===== src/rtl/io_char_buffer_if.sv =====
// Word- and character-side handshake bundle of the I/O character buffer.
// The buffer connects through the slave modport and the driving side through the master modport.
interface io_char_buffer_if #(
    parameter int CHAR_W  = 5,
    parameter int DIGIT_W = 4,
    parameter int DIGITS  = 7,
    parameter int DEPTH   = 4
);
    logic                          mode;
    logic [CHAR_W-1:0]             in_char;
    logic                          in_valid;
    logic                          in_ready;
    logic [DIGITS*DIGIT_W-1:0]     word_out;
    logic                          word_sign;
    logic                          word_ovf;
    logic                          word_valid;
    logic                          word_ready;
    logic [DIGITS*DIGIT_W-1:0]     word_in;
    logic                          word_in_sign;
    logic                          word_load;
    logic                          word_load_ready;
    logic [CHAR_W-1:0]             out_char;
    logic                          out_valid;
    logic                          out_ready;
    logic [$clog2(DEPTH+1)-1:0]    fifo_count;
    logic                          stop_seen;
    logic                          busy;

    modport slave (
        input  mode, in_char, in_valid, word_ready, word_in, word_in_sign, word_load, out_ready,
        output in_ready, word_out, word_sign, word_ovf, word_valid, word_load_ready,
               out_char, out_valid, fifo_count, stop_seen, busy
    );

    modport master (
        output mode, in_char, in_valid, word_ready, word_in, word_in_sign, word_load, out_ready,
        input  in_ready, word_out, word_sign, word_ovf, word_valid, word_load_ready,
               out_char, out_valid, fifo_count, stop_seen, busy
    );
endinterface


===== src/rtl/io_char_buffer.sv =====
// Character FIFO shared by a digit assembler (input mode) and a word disassembler (output mode),
// successor to the G-15 OA/OB I/O character registers.
module io_char_buffer #(
    parameter int CHAR_W    = 5,
    parameter int DIGIT_W   = 4,
    parameter int DIGITS    = 7,
    parameter int DEPTH     = 4,
    parameter int TERM_CODE = 2
) (
    input  logic              CLOCK,
    input  logic              rst,
    input  logic              abort,
    io_char_buffer_if.slave   bus
);
    localparam int CODE_W = CHAR_W - 1;
    localparam int ACC_W  = DIGITS * DIGIT_W;
    localparam int CW     = $clog2(DEPTH + 1);
    localparam int PW     = $clog2(DEPTH);
    localparam int DCW    = $clog2(DIGITS + 1);

    localparam logic [2:0] ST_IDLE     = 3'd0;
    localparam logic [2:0] ST_IN_HOLD  = 3'd1;
    localparam logic [2:0] ST_OUT_SIGN = 3'd2;
    localparam logic [2:0] ST_OUT_DIG  = 3'd3;
    localparam logic [2:0] ST_OUT_TERM = 3'd4;

    localparam logic [CODE_W-1:0] C_SIGN = CODE_W'(1);
    localparam logic [CODE_W-1:0] C_CR   = CODE_W'(2);
    localparam logic [CODE_W-1:0] C_TAB  = CODE_W'(3);
    localparam logic [CODE_W-1:0] C_STOP = CODE_W'(4);
    localparam logic [CODE_W-1:0] C_TERM = CODE_W'(TERM_CODE);

    localparam logic [CW-1:0]  FULL_CNT  = CW'(DEPTH);
    localparam logic [DCW-1:0] DIG_MAX   = DCW'(DIGITS);
    localparam logic [DCW-1:0] DIG_LAST  = DCW'(DIGITS - 1);

    // Pointer increment that wraps at DEPTH, including non-power-of-two depths.
    function automatic logic [PW-1:0] ptr_inc(input logic [PW-1:0] p);
        return (p == PW'(DEPTH - 1)) ? {PW{1'b0}} : p + PW'(1);
    endfunction

    logic [CHAR_W-1:0] mem_q [DEPTH];
    logic [PW-1:0]     wr_ptr_q, wr_ptr_d, rd_ptr_q, rd_ptr_d;
    logic [CW-1:0]     count_q, count_d;
    logic [2:0]        state_q, state_d;
    logic              mode_q, mode_d;
    logic [ACC_W-1:0]  acc_q, acc_d, oword_q, oword_d;
    logic [DCW-1:0]    dcount_q, dcount_d, odig_q, odig_d;
    logic              sign_q, sign_d, ovf_q, ovf_d, wvalid_q, wvalid_d, stop_q, stop_d;

    logic              push_s, pop_s, full_s, in_ready_s, out_valid_s;
    logic [CHAR_W-1:0] push_data_s, head_s;

    assign head_s      = mem_q[rd_ptr_q];
    assign full_s      = (count_q == FULL_CNT);
    assign in_ready_s  = ~mode_q & ~full_s;
    assign out_valid_s = mode_q & (count_q != {CW{1'b0}});

    // Next-state logic: assembler, disassembler, FIFO bookkeeping and the mode interlock.
    always_comb begin
        wr_ptr_d    = wr_ptr_q;
        rd_ptr_d    = rd_ptr_q;
        count_d     = count_q;
        state_d     = state_q;
        mode_d      = mode_q;
        acc_d       = acc_q;
        oword_d     = oword_q;
        dcount_d    = dcount_q;
        odig_d      = odig_q;
        sign_d      = sign_q;
        ovf_d       = ovf_q;
        wvalid_d    = wvalid_q;
        stop_d      = 1'b0;
        push_s      = 1'b0;
        pop_s       = 1'b0;
        push_data_s = {CHAR_W{1'b0}};

        if (!mode_q) begin
            push_s      = bus.in_valid & in_ready_s;
            push_data_s = bus.in_char;
            if (state_q == ST_IN_HOLD) begin
                if (bus.word_ready) begin
                    acc_d    = {ACC_W{1'b0}};
                    dcount_d = {DCW{1'b0}};
                    sign_d   = 1'b0;
                    ovf_d    = 1'b0;
                    wvalid_d = 1'b0;
                    state_d  = ST_IDLE;
                end else begin
                    state_d  = ST_IN_HOLD;
                end
            end else if (state_q == ST_IDLE && count_q != {CW{1'b0}}) begin
                pop_s = 1'b1;
                if (head_s[CHAR_W-1]) begin
                    acc_d = (acc_q << DIGIT_W) | ACC_W'(head_s[DIGIT_W-1:0]);
                    if (dcount_q == DIG_MAX) begin
                        ovf_d = 1'b1;
                    end else begin
                        dcount_d = dcount_q + DCW'(1);
                    end
                end else begin
                    case (head_s[CODE_W-1:0])
                        C_SIGN: sign_d = 1'b1;
                        C_CR, C_TAB: begin
                            wvalid_d = 1'b1;
                            state_d  = ST_IN_HOLD;
                        end
                        C_STOP: begin
                            stop_d = 1'b1;
                            // A bare STOP between fields only signals; it does not close a blank word.
                            if (dcount_q != {DCW{1'b0}} || sign_q) begin
                                wvalid_d = 1'b1;
                                state_d  = ST_IN_HOLD;
                            end else begin
                                state_d  = ST_IDLE;
                            end
                        end
                        default: state_d = ST_IDLE;
                    endcase
                end
            end else begin
                state_d = state_q;
            end
        end else begin
            pop_s = out_valid_s & bus.out_ready;
            case (state_q)
                ST_IDLE: begin
                    if (bus.word_load) begin
                        oword_d = bus.word_in;
                        odig_d  = {DCW{1'b0}};
                        state_d = bus.word_in_sign ? ST_OUT_SIGN : ST_OUT_DIG;
                    end else begin
                        state_d = ST_IDLE;
                    end
                end
                ST_OUT_SIGN: begin
                    if (!full_s) begin
                        push_s      = 1'b1;
                        push_data_s = {1'b0, C_SIGN};
                        state_d     = ST_OUT_DIG;
                    end else begin
                        state_d     = ST_OUT_SIGN;
                    end
                end
                ST_OUT_DIG: begin
                    if (!full_s) begin
                        push_s      = 1'b1;
                        push_data_s = {1'b1, CODE_W'(oword_q[ACC_W-1 -: DIGIT_W])};
                        oword_d     = oword_q << DIGIT_W;
                        if (odig_q == DIG_LAST) begin
                            odig_d  = {DCW{1'b0}};
                            state_d = ST_OUT_TERM;
                        end else begin
                            odig_d  = odig_q + DCW'(1);
                        end
                    end else begin
                        state_d = ST_OUT_DIG;
                    end
                end
                ST_OUT_TERM: begin
                    if (!full_s) begin
                        push_s      = 1'b1;
                        push_data_s = {1'b0, C_TERM};
                        state_d     = ST_IDLE;
                    end else begin
                        state_d     = ST_OUT_TERM;
                    end
                end
                default: state_d = ST_IDLE;
            endcase
        end

        if (push_s) begin
            wr_ptr_d = ptr_inc(wr_ptr_q);
        end else begin
            wr_ptr_d = wr_ptr_q;
        end
        if (pop_s) begin
            rd_ptr_d = ptr_inc(rd_ptr_q);
        end else begin
            rd_ptr_d = rd_ptr_q;
        end
        case ({push_s, pop_s})
            2'b10:   count_d = count_q + CW'(1);
            2'b01:   count_d = count_q - CW'(1);
            default: count_d = count_q;
        endcase

        // Direction may only flip when nothing is buffered, in flight or being started this cycle.
        if (state_q == ST_IDLE && state_d == ST_IDLE && count_q == {CW{1'b0}} &&
            dcount_q == {DCW{1'b0}} && !sign_q && !push_s) begin
            mode_d = bus.mode;
        end else begin
            mode_d = mode_q;
        end
    end

    // Control and datapath registers; abort clears everything exactly like reset.
    always_ff @(posedge CLOCK or negedge rst) begin
        if (!rst) begin
            wr_ptr_q <= {PW{1'b0}};  rd_ptr_q <= {PW{1'b0}};  count_q <= {CW{1'b0}};
            state_q  <= ST_IDLE;     mode_q   <= 1'b0;
            acc_q    <= {ACC_W{1'b0}}; oword_q <= {ACC_W{1'b0}};
            dcount_q <= {DCW{1'b0}}; odig_q   <= {DCW{1'b0}};
            sign_q   <= 1'b0; ovf_q <= 1'b0; wvalid_q <= 1'b0; stop_q <= 1'b0;
        end else if (abort) begin
            wr_ptr_q <= {PW{1'b0}};  rd_ptr_q <= {PW{1'b0}};  count_q <= {CW{1'b0}};
            state_q  <= ST_IDLE;     mode_q   <= 1'b0;
            acc_q    <= {ACC_W{1'b0}}; oword_q <= {ACC_W{1'b0}};
            dcount_q <= {DCW{1'b0}}; odig_q   <= {DCW{1'b0}};
            sign_q   <= 1'b0; ovf_q <= 1'b0; wvalid_q <= 1'b0; stop_q <= 1'b0;
        end else begin
            wr_ptr_q <= wr_ptr_d;  rd_ptr_q <= rd_ptr_d;  count_q <= count_d;
            state_q  <= state_d;   mode_q   <= mode_d;
            acc_q    <= acc_d;     oword_q  <= oword_d;
            dcount_q <= dcount_d;  odig_q   <= odig_d;
            sign_q   <= sign_d; ovf_q <= ovf_d; wvalid_q <= wvalid_d; stop_q <= stop_d;
        end
    end

    // FIFO storage.
    always_ff @(posedge CLOCK or negedge rst) begin
        if (!rst) begin
            for (int i = 0; i < DEPTH; i++) mem_q[i] <= {CHAR_W{1'b0}};
        end else if (push_s && !abort) begin
            mem_q[wr_ptr_q] <= push_data_s;
        end
    end

    assign bus.in_ready        = in_ready_s;
    assign bus.out_valid       = out_valid_s;
    assign bus.out_char        = out_valid_s ? head_s : {CHAR_W{1'b0}};
    assign bus.fifo_count      = count_q;
    assign bus.word_out        = acc_q;
    assign bus.word_sign       = sign_q;
    assign bus.word_ovf        = ovf_q;
    assign bus.word_valid      = wvalid_q;
    assign bus.word_load_ready = mode_q & (state_q == ST_IDLE);
    assign bus.stop_seen       = stop_q;
    assign bus.busy            = (state_q != ST_IDLE) | (count_q != {CW{1'b0}}) | (dcount_q != {DCW{1'b0}});
endmodule


===== src/flat_wrapper.sv =====
// flat-port wrapper written by rule: the top's interface ports become plain ports
module io_char_buffer_flat 
#(
    parameter int CHAR_W    = 5,
    parameter int DIGIT_W   = 4,
    parameter int DIGITS    = 7,
    parameter int DEPTH     = 4,
    parameter int TERM_CODE = 2
)
  (CLOCK, rst, abort, bus_mode, bus_in_char, bus_in_valid, bus_word_ready, bus_word_in, bus_word_in_sign, bus_word_load, bus_out_ready, bus_in_ready, bus_word_out, bus_word_sign, bus_word_ovf, bus_word_valid, bus_word_load_ready, bus_out_char, bus_out_valid, bus_fifo_count, bus_stop_seen, bus_busy);
  io_char_buffer_if #(.CHAR_W(CHAR_W), .DIGIT_W(DIGIT_W), .DIGITS(DIGITS), .DEPTH(DEPTH)) bus_i ();
  input  logic CLOCK;
  input  logic rst;
  input  logic abort;
  input wire logic [$bits(bus_i.mode)-1:0] bus_mode;
  input wire logic [$bits(bus_i.in_char)-1:0] bus_in_char;
  input wire logic [$bits(bus_i.in_valid)-1:0] bus_in_valid;
  input wire logic [$bits(bus_i.word_ready)-1:0] bus_word_ready;
  input wire logic [$bits(bus_i.word_in)-1:0] bus_word_in;
  input wire logic [$bits(bus_i.word_in_sign)-1:0] bus_word_in_sign;
  input wire logic [$bits(bus_i.word_load)-1:0] bus_word_load;
  input wire logic [$bits(bus_i.out_ready)-1:0] bus_out_ready;
  output wire logic [$bits(bus_i.in_ready)-1:0] bus_in_ready;
  output wire logic [$bits(bus_i.word_out)-1:0] bus_word_out;
  output wire logic [$bits(bus_i.word_sign)-1:0] bus_word_sign;
  output wire logic [$bits(bus_i.word_ovf)-1:0] bus_word_ovf;
  output wire logic [$bits(bus_i.word_valid)-1:0] bus_word_valid;
  output wire logic [$bits(bus_i.word_load_ready)-1:0] bus_word_load_ready;
  output wire logic [$bits(bus_i.out_char)-1:0] bus_out_char;
  output wire logic [$bits(bus_i.out_valid)-1:0] bus_out_valid;
  output wire logic [$bits(bus_i.fifo_count)-1:0] bus_fifo_count;
  output wire logic [$bits(bus_i.stop_seen)-1:0] bus_stop_seen;
  output wire logic [$bits(bus_i.busy)-1:0] bus_busy;
  assign bus_i.mode = bus_mode;
  assign bus_i.in_char = bus_in_char;
  assign bus_i.in_valid = bus_in_valid;
  assign bus_i.word_ready = bus_word_ready;
  assign bus_i.word_in = bus_word_in;
  assign bus_i.word_in_sign = bus_word_in_sign;
  assign bus_i.word_load = bus_word_load;
  assign bus_i.out_ready = bus_out_ready;
  assign bus_in_ready = bus_i.in_ready;
  assign bus_word_out = bus_i.word_out;
  assign bus_word_sign = bus_i.word_sign;
  assign bus_word_ovf = bus_i.word_ovf;
  assign bus_word_valid = bus_i.word_valid;
  assign bus_word_load_ready = bus_i.word_load_ready;
  assign bus_out_char = bus_i.out_char;
  assign bus_out_valid = bus_i.out_valid;
  assign bus_fifo_count = bus_i.fifo_count;
  assign bus_stop_seen = bus_i.stop_seen;
  assign bus_busy = bus_i.busy;
  io_char_buffer #(.CHAR_W(CHAR_W), .DIGIT_W(DIGIT_W), .DIGITS(DIGITS), .DEPTH(DEPTH), .TERM_CODE(TERM_CODE)) u_core (.CLOCK(CLOCK), .rst(rst), .abort(abort), .bus(bus_i));
endmodule

===== config.mk =====
export PLATFORM = ihp-sg13g2
export DESIGN_NAME = io_char_buffer_flat
export DESIGN_NICKNAME = d
export VERILOG_FILES = /design/src/rtl/io_char_buffer_if.sv /design/src/rtl/io_char_buffer.sv /design/src/flat_wrapper.sv
export SDC_FILE = /design/constraint.sdc
export NUM_CORES = 1
export LEC_CHECK = 0
export ABC_AREA = 1
export BUFFER_PORTS_ARGS = -buffer_cell sg13g2_buf_2
export CAP_MARGIN = 20
export CORE_MARGIN = 22
export CORE_UTILIZATION = 45
export DETAILED_ROUTE_END_ITERATION = 12
export GPL_TIMING_DRIVEN = 0
export PLACE_DENSITY = 0.67
export SLEW_MARGIN = 5
export SYNTH_ARGS = -nofsm -noshare
export SYNTH_HDL_FRONTEND = slang
export SYNTH_SLANG_ARGS = --single-unit

===== constraint.sdc =====
create_clock -name CLOCK -period 3.2 [get_ports CLOCK]
set_input_delay 0.32 -clock CLOCK [delete_from_list [all_inputs] [get_ports CLOCK]]
set_output_delay 0.32 -clock CLOCK [all_outputs]
set_load 0.02 [all_outputs]

==> out/qor.yml <==
clock_tree:
  cts_setup_buffers: 0
  cts_tree: "built"
  cts.sinks: 97
  numCtsBuffers: 17
  cts-resized-gates: 0
  clkLatencyLatePin_ns: 0.34
  htree_num_levels: 4
  clkTransAtPathRegs_ns: 0.04
  clockBufferDepth: 2
  holdBufCountCts: 0
  cts_root_buffer: "buf_4"
placed_design:
  post-dp-hpwl_mm: 14.19
  placed_area_mm2: 0.009587
  dpl.cell_count: 655
  globalplace.congestion: 0.5291
  portBuffers: 85
final_layout:
  seq_area_mm2: 0.004752
  stdcell_area_mm2: 0.01006
  n_fill_cell: 1096
  diodes: 0
  finalNonFillerCells: 687
  nNetsFinal: 716
  final_core_util: 0.5386
  areaGrowthSynthToFinish_pct: 17.90
  drive_gt1_frac: 0.2096
  multiInputGateArea_mm2: 0.003079
detailed_routing:
  ant_nets: 0
  first_iter_violations: 232
  dr_wl_metal3_mm: 8.543
  metal4WireLength_um: 464
  top_layer_used: "Metal4"
  vias_per_cell: 6.015
  first_pass_iters: 4
  wl_per_cell_um: 26.51
  wl_metal2_mm: 9.203
  routed_wl_mm: 18.21
  drt_drc_violations_left: 0
  vias: 4132
pwr:
  vdd_drop_max_mv: 5.687
  finalPower_w: 0.004020
  p_per_area_mw_per_mm2: 399.5
  p_leak_nw: 583.8
synthesis:
  synthFlopType: "dfrbpq_1"
  avgSynthCellArea_um2: 16.07
  yosys.area_share.simple: 0.1959
  syn_inst: 531
  synth_nets: 573
  synth_xor_area_frac: 0
  syn-cell-area_mm2: 0.008533
  synth.most_common_cell: "nand2_1"
  ys_seq_elements: 97
  yosys.area.top_type: "dfrbpq_1"
  yosysSeqAreaShare: 0.5570
  synth_comb_area_leader: "simple AND/OR/NAND/NOR gates"
  synth_top_area_share: 0.5570
  synth_compound_area_frac: 0.1479
  synth_cell_types: 29
  muxShareOfSynthArea: 0.01701
  synth_commonest_cells: "nand2_1 (122), dfrbpq_1 (97), o21ai_1 (82)"
  synth.area.top_cells: "dfrbpq_1 (56%), nand2_1 (10%), o21ai_1 (8.7%), a22oi_1 (3.7%), inv_1 (3.0%)"
  ys_warn_count: 1
sta:
  worst_pin_slew_ns: 0.2595
  finalSetupViolCount: 0
  layout_min_cycle_time_ns: 1.686
  rsz0062_at_grt: "false"
  finalClockSkew_ns: 0.004869
  hold_viol_final: 0
  slew_headroom: 0.8965
  timing.final.max_slew_violations: 0
  fmax_mhz: 593.3
  final.setup.tns_ns: 0
  drv_fanout: 1
  period_share: 0.5268
setup_path:
  cpPeakStageDelay_ns: 0.20
  critPathLaunchType: "flip-flop"
  crit_type: "reg -> out"
  crit_slowest_cell: "dfrbpq_1"
  path_buf_inv: 4
  worstPathCellList: "inv_1, buf_2, buf_1, nand2_1, nand3_1, nand2_1, nor2_1, buf_2"
  critPathTopFamily: "buffers and inverters"
  worstPathMaxFanout: 8
  cp_data_arrival_time_ns: 1.37
  worst_setup_path_end_kind: "primary output"
  crit_required_ns: 2.88
floorplan:
  initial_core_util: 0.4568
  num_io_pins: 86
  coreArea_mm2: 0.01868
  rows: 36
  die_area_mm2: 0.03302
  taps: 0
  fp.dieW_um: 181.7
  die_y_um: 181.7
worst_hold_path:
  worstHoldPathType: "in -> reg"
grt:
  antenna_found_initial: 0
  grt_max_degree: 17
  grt_pass1_vias: 4274
  grt_overflow_total: 0
  grt_pass1_wl_mm: 28.30
  gr-usage-all-layers: 0.07500
job:
  maxCapViolations: 0
run_status:
  violations: "fanout limit"
  status: "complete, but fails checks"
## where the power goes
part	switching [W]	internal (W)
Combinational	0.000690	0.000407
Sequential	0.000126	0.00208
Clock	0.000323	0.000392
## worst min-delay path: stages
cell	delay, ns
buf_2	0.06
nand3_1	0.04
o21ai_1	0.04
## path summary, 6_finish.rpt
| check | slack, ns | from | to | cells past startpoint |
|---|---|---|---|---|
| worst max-delay path | 1.51 | u_core.rd_ptr_q[0]$_DFFE_PN0P_ | bus_out_char[1] | 8 |
| worst min-delay path | 0.15 | bus_word_in[3] | u_core.oword_q[3]$_DFFE_PN0P_ | 3 |
| worst max register to register | 1.63 | u_core.state_q[0]$_DFF_PN0_ | u_core.dcount_q[1]$_DFFE_PN0P_ | 11 |
| worst min register to register | 0.29 | u_core.oword_q[24]$_DFFE_PN0P_ | u_core.oword_q[24]$_DFFE_PN0P_ | 2 |
| max in group asynchronous | 2.08 | rst | u_core.oword_q[13]$_DFFE_PN0P_ | 5 |
| min in group asynchronous | 0.36 | rst | u_core.wr_ptr_q[1]$_DFFE_PN0P_ | 2 |
## per-stage QoR
stage,hold WS [ns],setup WS [ns]
5_1_grt,0.1351,1.370
3_3_place_gp,0.2782,1.411
3_5_place_dp,0.2827,1.610
6_report,0.1497,1.514
2_1_floorplan,0.2676,1.943
4_1_cts,0.1322,1.510
## cells by family after synthesis
family                 after synthesis
AO/OA/AOI/OAI                      132
buffers and inverters               83
flip-flops                          97
multiplexers                         8
AND/OR/NAND/NOR                    211
## cell usage in the layout, fill, tap and decap left out
cell and count:
a21o_1 2, a21oi_1 18, a221oi_1 1, a22oi_1 29, and3_1 1, buf_1 45, buf_2 92, buf_4 9
buf_8 21, dfrbpq_1 97, inv_1 62, inv_2 3, inv_4 6, inv_8 1, mux2_1 8, nand2_1 122
nand2_2 4, nand2b_1 3, nand2b_2 1, nand3_1 25, nand3b_1 1, nand4_1 1, nor2_1 34, nor2_2 5
nor2b_1 2, nor3_1 10, nor3_2 1, o21ai_1 82, or2_2 1
## registers in the layout, indices dropped and copies added, names as in the netlist, 2 cells and up
| name | count |
|---|---|
| u_core.oword_q | 28 |
| u_core.odig_q | 3 |
| u_core.wr_ptr_q | 2 |
| u_core.state_q | 3 |
| u_core.bus.word_out | 28 |
| u_core.dcount_q | 3 |
| u_core.rd_ptr_q | 2 |
| u_core.mem_q | 20 |
| u_core.bus.fifo_count | 3 |
## layout make-up
cell class	instances	share of cell area
clock inverters	15	0.008115
inverters	57	0.03589
multi-input cells	351	0.3060
repair buffers	124	0.1048
plain buffers	26	0.03390
clock buffers	17	0.03895
flip-flops and latches	97	0.4723
## routing by layer
| metal | global-route usage | up-vias |
|---|---|---|
| Metal3 | 0.1230 | 90 |
| Metal4 | 0 | 0 |
| Metal1 | - | 2138 |
| Metal2 | 0.1837 | 1904 |
| Metal5 | 0 | - |
Note: power is estimated with default switching activity, not from simulation.
